--- src/rtl/aliens_march_ctrl.sv ---
// Step-pulse and sweep-direction controller for the aliens formation.
// Optional kill speed-up is enabled by defining ALIENS_MARCH_SPEEDUP_EN.
//
// state   | meaning
// IDLE    | waiting for the first enable cycle
// MARCH_R | stepping right; a blocked step goes DOWN and reverses
// MARCH_L | stepping left; a blocked step goes DOWN and reverses
// HALT    | defeat or victory seen; frozen until reset
module aliens_march_ctrl #(
  parameter int PERIOD_W     = 24,
  parameter int STEP_PERIOD  = 2500000,
  parameter int MIN_PERIOD   = 4,
  parameter int SPEEDUP_STEP = 50000
) (
  input  logic                clk,
  input  logic                reset,
  input  logic                enable,
  input  logic                canLeft,
  input  logic                canRight,
  input  logic                defeat,
  input  logic                victory,
  input  logic                killingAlien,
  output logic [1:0]          motion,
  output logic                stepStrobe,
  output logic                halted,
  output logic [PERIOD_W-1:0] period
);

  localparam logic [1:0] IDLE    = 2'd0;
  localparam logic [1:0] MARCH_R = 2'd1;
  localparam logic [1:0] MARCH_L = 2'd2;
  localparam logic [1:0] HALT    = 2'd3;

  localparam logic [1:0] MOVE_LEFT  = 2'd1;
  localparam logic [1:0] MOVE_RIGHT = 2'd2;
  localparam logic [1:0] MOVE_DOWN  = 2'd3;

  localparam logic [PERIOD_W-1:0] INIT_PERIOD = PERIOD_W'(STEP_PERIOD);

  logic [1:0]          state;
  logic [PERIOD_W-1:0] cnt;
  logic                marching;
  logic                stopNow;
  logic                stepFire;

  assign marching = (state == MARCH_R) || (state == MARCH_L);
  assign stopNow  = marching && (defeat || victory);
  // Halt has priority, so a step coinciding with defeat/victory never fires.
  assign stepFire = marching && enable && !stopNow && (cnt >= period - 1'b1);

  always_ff @(posedge clk) begin
    if (reset) begin
      state      <= IDLE;
      cnt        <= '0;
      motion     <= 2'd0;
      stepStrobe <= 1'b0;
      halted     <= 1'b0;
    end else begin
      motion     <= 2'd0;
      stepStrobe <= 1'b0;
      case (state)
        IDLE: begin
          if (enable) state <= MARCH_R;
        end
        MARCH_R, MARCH_L: begin
          if (stopNow) begin
            state  <= HALT;
            halted <= 1'b1;
          end else if (stepFire) begin
            cnt        <= '0;
            stepStrobe <= 1'b1;
            if (state == MARCH_R) begin
              if (canRight) begin
                motion <= MOVE_RIGHT;
              end else begin
                motion <= MOVE_DOWN;
                state  <= MARCH_L;
              end
            end else begin
              if (canLeft) begin
                motion <= MOVE_LEFT;
              end else begin
                motion <= MOVE_DOWN;
                state  <= MARCH_R;
              end
            end
          end else if (enable) begin
            cnt <= cnt + 1'b1;
          end
        end
        default: ;
      endcase
    end
  end

`ifdef ALIENS_MARCH_SPEEDUP_EN
  localparam logic [PERIOD_W-1:0] MIN_P        = PERIOD_W'(MIN_PERIOD);
  localparam logic [PERIOD_W-1:0] STEP_DEC     = PERIOD_W'(SPEEDUP_STEP);
  localparam logic [PERIOD_W-1:0] SHRINK_LIMIT = PERIOD_W'(MIN_PERIOD + SPEEDUP_STEP);

  logic killPrev;
  logic killEdge;

  assign killEdge = killingAlien && !killPrev;

  // The step firing this cycle already compared against the old period.
  always_ff @(posedge clk) begin
    if (reset) begin
      period   <= INIT_PERIOD;
      killPrev <= 1'b0;
    end else begin
      killPrev <= killingAlien;
      if (marching && killEdge)
        period <= (period > SHRINK_LIMIT) ? period - STEP_DEC : MIN_P;
    end
  end
`else
  logic                unusedKill;
  logic [PERIOD_W-1:0] unusedStep;

  assign period     = INIT_PERIOD;
  assign unusedKill = killingAlien;
  assign unusedStep = PERIOD_W'(SPEEDUP_STEP);
`endif

endmodule

--- config.mk ---
export PLATFORM = ihp-sg13g2
export DESIGN_NAME = aliens_march_ctrl
export DESIGN_NICKNAME = d
export VERILOG_FILES = /design/src/rtl/aliens_march_ctrl.sv
export SDC_FILE = /design/constraint.sdc
export NUM_CORES = 1
export LEC_CHECK = 0
export BUFFER_PORTS_ARGS = -buffer_cell sg13g2_buf_4
export CAP_MARGIN = 5
export CORE_ASPECT_RATIO = 0.75
export CORE_MARGIN = 25
export CORE_UTILIZATION = 50
export CTS_CLUSTER_DIAMETER = 200
export DETAILED_ROUTE_END_ITERATION = 16
export PLACE_DENSITY = 0.74
export RECOVER_POWER = 100
export SETUP_SLACK_MARGIN = 0.02
export SLEW_MARGIN = 25
export SYNTH_ARGS = -nofsm -noshare
export SYNTH_HDL_FRONTEND = slang
export SYNTH_SLANG_ARGS = --single-unit
--- constraint.sdc ---
create_clock -name clk -period 3 [get_ports clk]
set_input_delay 0.45 -clock clk [delete_from_list [all_inputs] [get_ports clk]]
set_output_delay 0.45 -clock clk [all_outputs]
set_load 0.02 [all_outputs]
==> impl_metrics.py, run 1 <==
metrics = {
    "yosys": {
        "synth_flop_cell": "dfrbpq_1",
        "ys_top_cells_by_area": "dfrbpq_1, nor2_1, xor2_1",
        "synth_top_area_share_pct": 47.4,
        "synthMuxAreaShare_pct": 0,
        "synthTopCellsByCount": "dfrbpq_1, nor2_1, buf_1",
        "synth_compound_area_share_pct": 5.74,
        "ys_seq_elements": 30,
        "synth_warnings": 1,
        "synth.avg_cell_area_um2": 16.0,
        "synthCells": 194,
        "synth_largest_area_cell": "dfrbpq_1",
        "synth.distinct_cells": 29,
        "synth_comb_area_leader": "simple AND/OR/NAND/NOR gates",
        "synth_area_um2": 3100,
        "synthXorXnorAreaFrac_pct": 10.8,
        "yosysSeqAreaShare_pct": 47.4,
        "synth-simple-area-share_pct": 25.2,
    },
    "power_and_ir_drop": {
        "internal-power_uw": 670,
        "p_seq_share_pct": 69.1,
        "p_total_uw": 795,
        "sw_frac_of_total_pct": 15.8,
        "power_density_nw_per_um2": 228,
        "clockPowerShare_pct": 25.2,
        "p_leak_uw": 0.152,
        "p_comb_share_pct": 5.7,
        "p_sw_uw": 125,
        "irDropWorstVdd_mv": 1.39,
    },
    "die": {
        "start_util_pct": 53.4,
        "die_h_um": 118,
        "die_w_um": 141,
        "tap_cells": 0,
        "dieArea_um2": 16700,
        "fp.coreArea_um2": 5800,
        "pin_count": 36,
        "placementRows": 17,
    },
    "flow_run": {
        "maxCapViolations": 0,
    },
    "setup_path": {
        "setup.worst_path.start_class": "flop",
        "crit_path_end_kind": "flop",
        "worstPathArrival_ns": 1.94,
        "cp_max_fo": 7,
        "startpoint": "state[1]",
        "crit_type": "reg2reg",
        "r2r_cells": 7,
        "reg2reg_from": "state[1]",
        "ff2ff_setup_slack_ns": 1.15,
        "required_ns": 3.09,
    },
    "detailed_routing": {
        "vias": 1219,
        "wl_per_cell_um": 19.4,
        "routed_wl_um": 4720,
        "drcViolationCount": 0,
        "viasPerCell": 5.00,
        "drt-initial-drc-count": 68,
        "final_antenna_net_count": 0,
        "first_pass_iters": 4,
    },
    "cells_and_area": {
        "final_nets": 252,
        "final_layout_size_suffix_gt1_share_pct": 8.61,
        "syn2layout_area_growth_pct": 12.6,
        "fin_cells": 244,
        "final_area_um2": 3490,
        "finish.utilization_pct": 60.2,
        "n_antenna_cell": 0,
        "fillers": 328,
    },
    "clocking": {
        "numCtsBuffers": 9,
        "post-cts-setup-buffers": 0,
        "cts.repair.resized": 0,
        "clock_path_buffers": 2,
        "clockRootBuffer": "buf_4",
        "cts.sinks": 30,
        "holdBufCountCts": 0,
        "cts_tree": "done",
        "clkTransAtPathRegs_ns": 0.04,
        "clk_latency_ns": 0.21,
        "h-tree-depth": 3,
    },
    "placed_design": {
        "hpwlAfterDp_um": 3810,
        "gp_congestion": 0.509,
        "port_buffers": 10,
        "place_inst": 233,
        "placed_cell_area_um2": 3380,
    },
    "timing": {
        "drv_fanout": 0,
        "setup_viol": 0,
        "layout_min_cycle_time_ns": 1.85,
        "worstMarginPinSlew_ns": 0.302,
        "finClkSkew_ns": 0.00376,
        "fin_crit_sh_pct": 61.8,
        "slew_headroom_pct": 88.0,
        "hold_viol_final": 0,
        "fin_setup_tns_ns": 0,
        "fmax_ghz": 0.539,
        "grt_setup_unrepaired": "no",
        "drv_slew": 0,
    },
    "run_status": {
        "outcome": "completed",
    },
    "global_routing": {
        "grt_start_max_net_pins": 9,
        "grt_pass1_vias": 1295,
        "gr-total-overflow": 0,
        "grt_antenna_before_repair": 0,
        "grt_pass1_wl_um": 7680,
        "globalRouteTotalUtil_pct": 4.27,
    },
    "worst_hold_path": {
        "hold_path.class": "reg2reg",
        "min_path_cells": 2,
        "hp-start": "halted",
    },
}
-- final timing paths --
kind	to
worst max-delay path	cnt[23]
worst min-delay path	halted
worst max register to register	cnt[23]
worst min register to register	halted
-- metal layers --
layer   vias to the layer above  wire [um]  global-route usage (%)
Metal4                        0         58                       0
Metal2                      506       2560                    10.6
Metal1                      695          -                       -
Metal3                       18       2110                    6.93
Metal5                        -          0                       0
-- cells by family (layout without fill, tap and decap cells) --
logic type / Yosys count / in the layout
DFF: 30 / 30
xor gates and xnor gates: 23 / 23
AOI/OAI and AO/OA: 16 / 16
buffers and inverters: 36 / 34
other: 2 / 54
and+or+nand+nor: 87 / 87
-- flip-flops by register name (all words and copies together), names as in the netlist --
register,cells
state,2
stepStrobe,1
halted,1
cnt,24
motion,2
-- cell usage in the layout, fill, tap and decap left out, drive strengths merged, types with 3 or more instances in the layout --
cell,n
a21oi,5
a221oi,5
and2,5
buf,25
dfrbpq,30
inv,9
nand2,10
nand3,9
nand4,6
nor2,36
nor3,6
o21ai,4
or2,4
or3,3
tiehi,38
tielo,16
xnor2,9
xor2,14
-- stage by stage --
stage | hold WS [ns] | setup WS (ns)
5_1_grt | 0.316 | 1.01
2_1_floorplan | 0.296 | 1.58
4_1_cts | 0.295 | 1.23
3_5_place_dp | 0.279 | 1.11
3_3_place_gp | 0.279 | 1.14
6_report | 0.287 | 1.15
-- worst max-delay path, cell delays in order (launching register included) --
cell and delay (ns):
dfrbpq_1 0.24, xor2_1 0.22, nand4_1 0.33, nor2_1 0.30, buf_1 0.21, nand3_1 0.18
or3_1 0.18, a21oi_1 0.07
-- cell type report --
cell class                      instances  area, um2  area share (%)
Clock buffer                            9        131            3.74
Clock inverter                          2       10.9           0.312
Inverter                                7       38.1            1.09
Multi-Input combinational cell        126       1290            37.0
Sequential cell                        30       1470            42.1
Tie cell                               54        392            11.2
Timing Repair Buffer                   16        160            4.57
-- power groups by stage --
| stage | clock network (uW) | logic (uW) | registers [uW] |
|---|---|---|---|
| after floorplan | 0 | 42.3 | 556 |
| after global placement | 0 | 43.2 | 555 |
| after detailed placement | 0 | 43.5 | 556 |
| after CTS | 210 | 43.7 | 550 |
| after global routing | 229 | 50.9 | 550 |
| final | 200 | 45.2 | 550 |
No activity file was read; power rests on OpenSTA's default activity.
==> run 2: changes to the inputs <==
==> constraint.sdc (replaced) <==
create_clock -name clk -period 1.8 [get_ports clk]
set_input_delay 0.27 -clock clk [delete_from_list [all_inputs] [get_ports clk]]
set_output_delay 0.27 -clock clk [all_outputs]
set_load 0.02 [all_outputs]
==> impl_metrics.py, run 2 (same netlist as run 1, synthesis figures left out) <==
metrics = {
    "run_status": {
        "outcome": "completed",
    },
    "timing": {
        "setup_viol": 0,
        "fin_crit_sh_pct": 84.4,
        "worstMarginPinSlew_ns": 0.320,
        "slew_headroom_pct": 87.2,
        "drv_slew": 0,
        "layout_min_cycle_time_ns": 1.52,
        "fin_setup_tns_ns": 0,
        "finClkSkew_ns": 0.00657,
        "hold_viol_final": 0,
        "drv_fanout": 0,
        "fmax_ghz": 0.658,
        "grt_setup_unrepaired": "no",
    },
    "cells_and_area": {
        "syn2layout_area_growth_pct": 13.2,
        "top_register": "cnt",
        "largest_registers": "cnt (24), motion (2), state (2)",
        "fillers": 311,
        "layout_common_cells": "tiehi, nor2_1, dfrbpq_1",
        "largest_register_ffs": 24,
        "finish.utilization_pct": 60.5,
        "final_nets": 255,
        "layout_commonest_cell": "tiehi",
        "n_antenna_cell": 0,
        "final_layout_size_suffix_gt1_share_pct": 8.10,
    },
    "global_routing": {
        "grt_start_max_net_pins": 9,
        "grt_pass1_wl_um": 7740,
        "grt_pass1_vias": 1297,
        "grt_antenna_before_repair": 0,
        "gr-total-overflow": 0,
        "globalRouteTotalUtil_pct": 4.26,
    },
    "detailed_routing": {
        "routed_wl_um": 4780,
        "metal2Wirelength_um": 2600,
        "viasPerCell": 4.89,
        "first_pass_iters": 4,
        "metal3WireLength_um": 2150,
        "drcViolationCount": 0,
        "drt-initial-drc-count": 63,
        "vias": 1207,
        "route.metal4.wl_um": 33,
        "final_antenna_net_count": 0,
        "wl_per_cell_um": 19.4,
    },
    "setup_path": {
        "worstPathArrival_ns": 1.61,
        "ff2ff_setup_slack_ns": 0.28,
        "reg2reg_from": "state[1]",
        "cp_max_fo": 8,
        "required_ns": 1.89,
        "crit_type": "reg2reg",
        "crit_path_end_kind": "flop",
        "setup.worst_path.start_class": "flop",
        "r2r_cells": 6,
        "r2r-end": "cnt[23]",
    },
    "die": {
        "start_util_pct": 53.4,
        "die_h_um": 118,
        "placementRows": 17,
        "tap_cells": 0,
        "dieArea_um2": 16700,
        "die_w_um": 141,
        "pin_count": 36,
        "fp.coreArea_um2": 5800,
    },
    "placed_design": {
        "gp_congestion": 0.509,
        "port_buffers": 10,
        "hpwlAfterDp_um": 3870,
    },
    "worst_hold_path": {
        "hold_path.class": "in2reg",
        "min_path_cells": 2,
        "hp-start": "reset",
        "hold_end": "cnt[0]",
    },
    "clocking": {
        "holdBufCountCts": 0,
        "cts_tree": "done",
        "clock_path_buffers": 2,
        "h-tree-depth": 3,
        "cts.sinks": 30,
        "clk_latency_ns": 0.22,
        "numCtsBuffers": 9,
        "clockRootBuffer": "buf_4",
        "cts.repair.resized": 0,
        "clkTransAtPathRegs_ns": 0.04,
        "post-cts-setup-buffers": 0,
    },
    "flow_run": {
        "maxCapViolations": 0,
    },
    "power_and_ir_drop": {
        "power_density_nw_per_um2": 379,
        "irDropWorstVdd_mv": 2.01,
        "p_leak_uw": 0.154,
    },
}
run 2: worst max-delay path by stage:
stage / slack, ns / end / startpoint
2_1_floorplan: 0.51 / cnt[18] / state[0]
3_3_place_gp: 0.39 / cnt[23] / state[1]
3_5_place_dp: 0.40 / cnt[17] / cnt[11]
4_1_cts: 0.38 / cnt[23] / state[1]
5_1_grt: 0.10 / cnt[16] / state[1]
6_report: 0.28 / cnt[23] / state[1]
run 2: routing by layer:
metal,global-route usage (%),vias to the layer above,part of all wire [%]
Metal2,10.4,497,54
Metal1,-,698,-
Metal4,0,0,0.69
Metal3,6.97,12,45
Metal5,0,-,0
run 2: worst max-delay path, stage by stage, from the launching register on:
cell      delay (ns)
dfrbpq_1        0.24
xor2_1          0.20
nand4_1         0.18
nor2_1          0.30
nand3_1         0.22
or3_1           0.18
a21oi_1         0.07
run 2: area by class of cell:
class,count,area (um2),share of cell area [%]
tie cells,54,392,11.2
clock inverters,2,10.9,0.310
multi-input cells,126,1290,36.7
clock buffers,9,131,3.72
repair buffers,19,181,5.17
inverters,7,38.1,1.09
flip-flops and latches,30,1470,41.9
run 2: power breakdown:
group	total [uW]	switching (uW)	internal, uW
clock	340	155	186
combinational	74.8	55.4	19.4
sequential	916	4.34	911
run 2: metrics by stage:
step                total power, uW  instance area (um2)  hold slack, ns  worst slack [ns]  cells
global placement                998                 3400           0.280             0.388    236
CTS                            1340                 3550           0.190             0.380    247
detailed placement              998                 3400           0.279             0.401    236
global route                   1380                 3510           0.178             0.105    247
finish                         1330                 3510           0.200             0.281    247
floorplan                       997                 3480           0.296             0.512    246
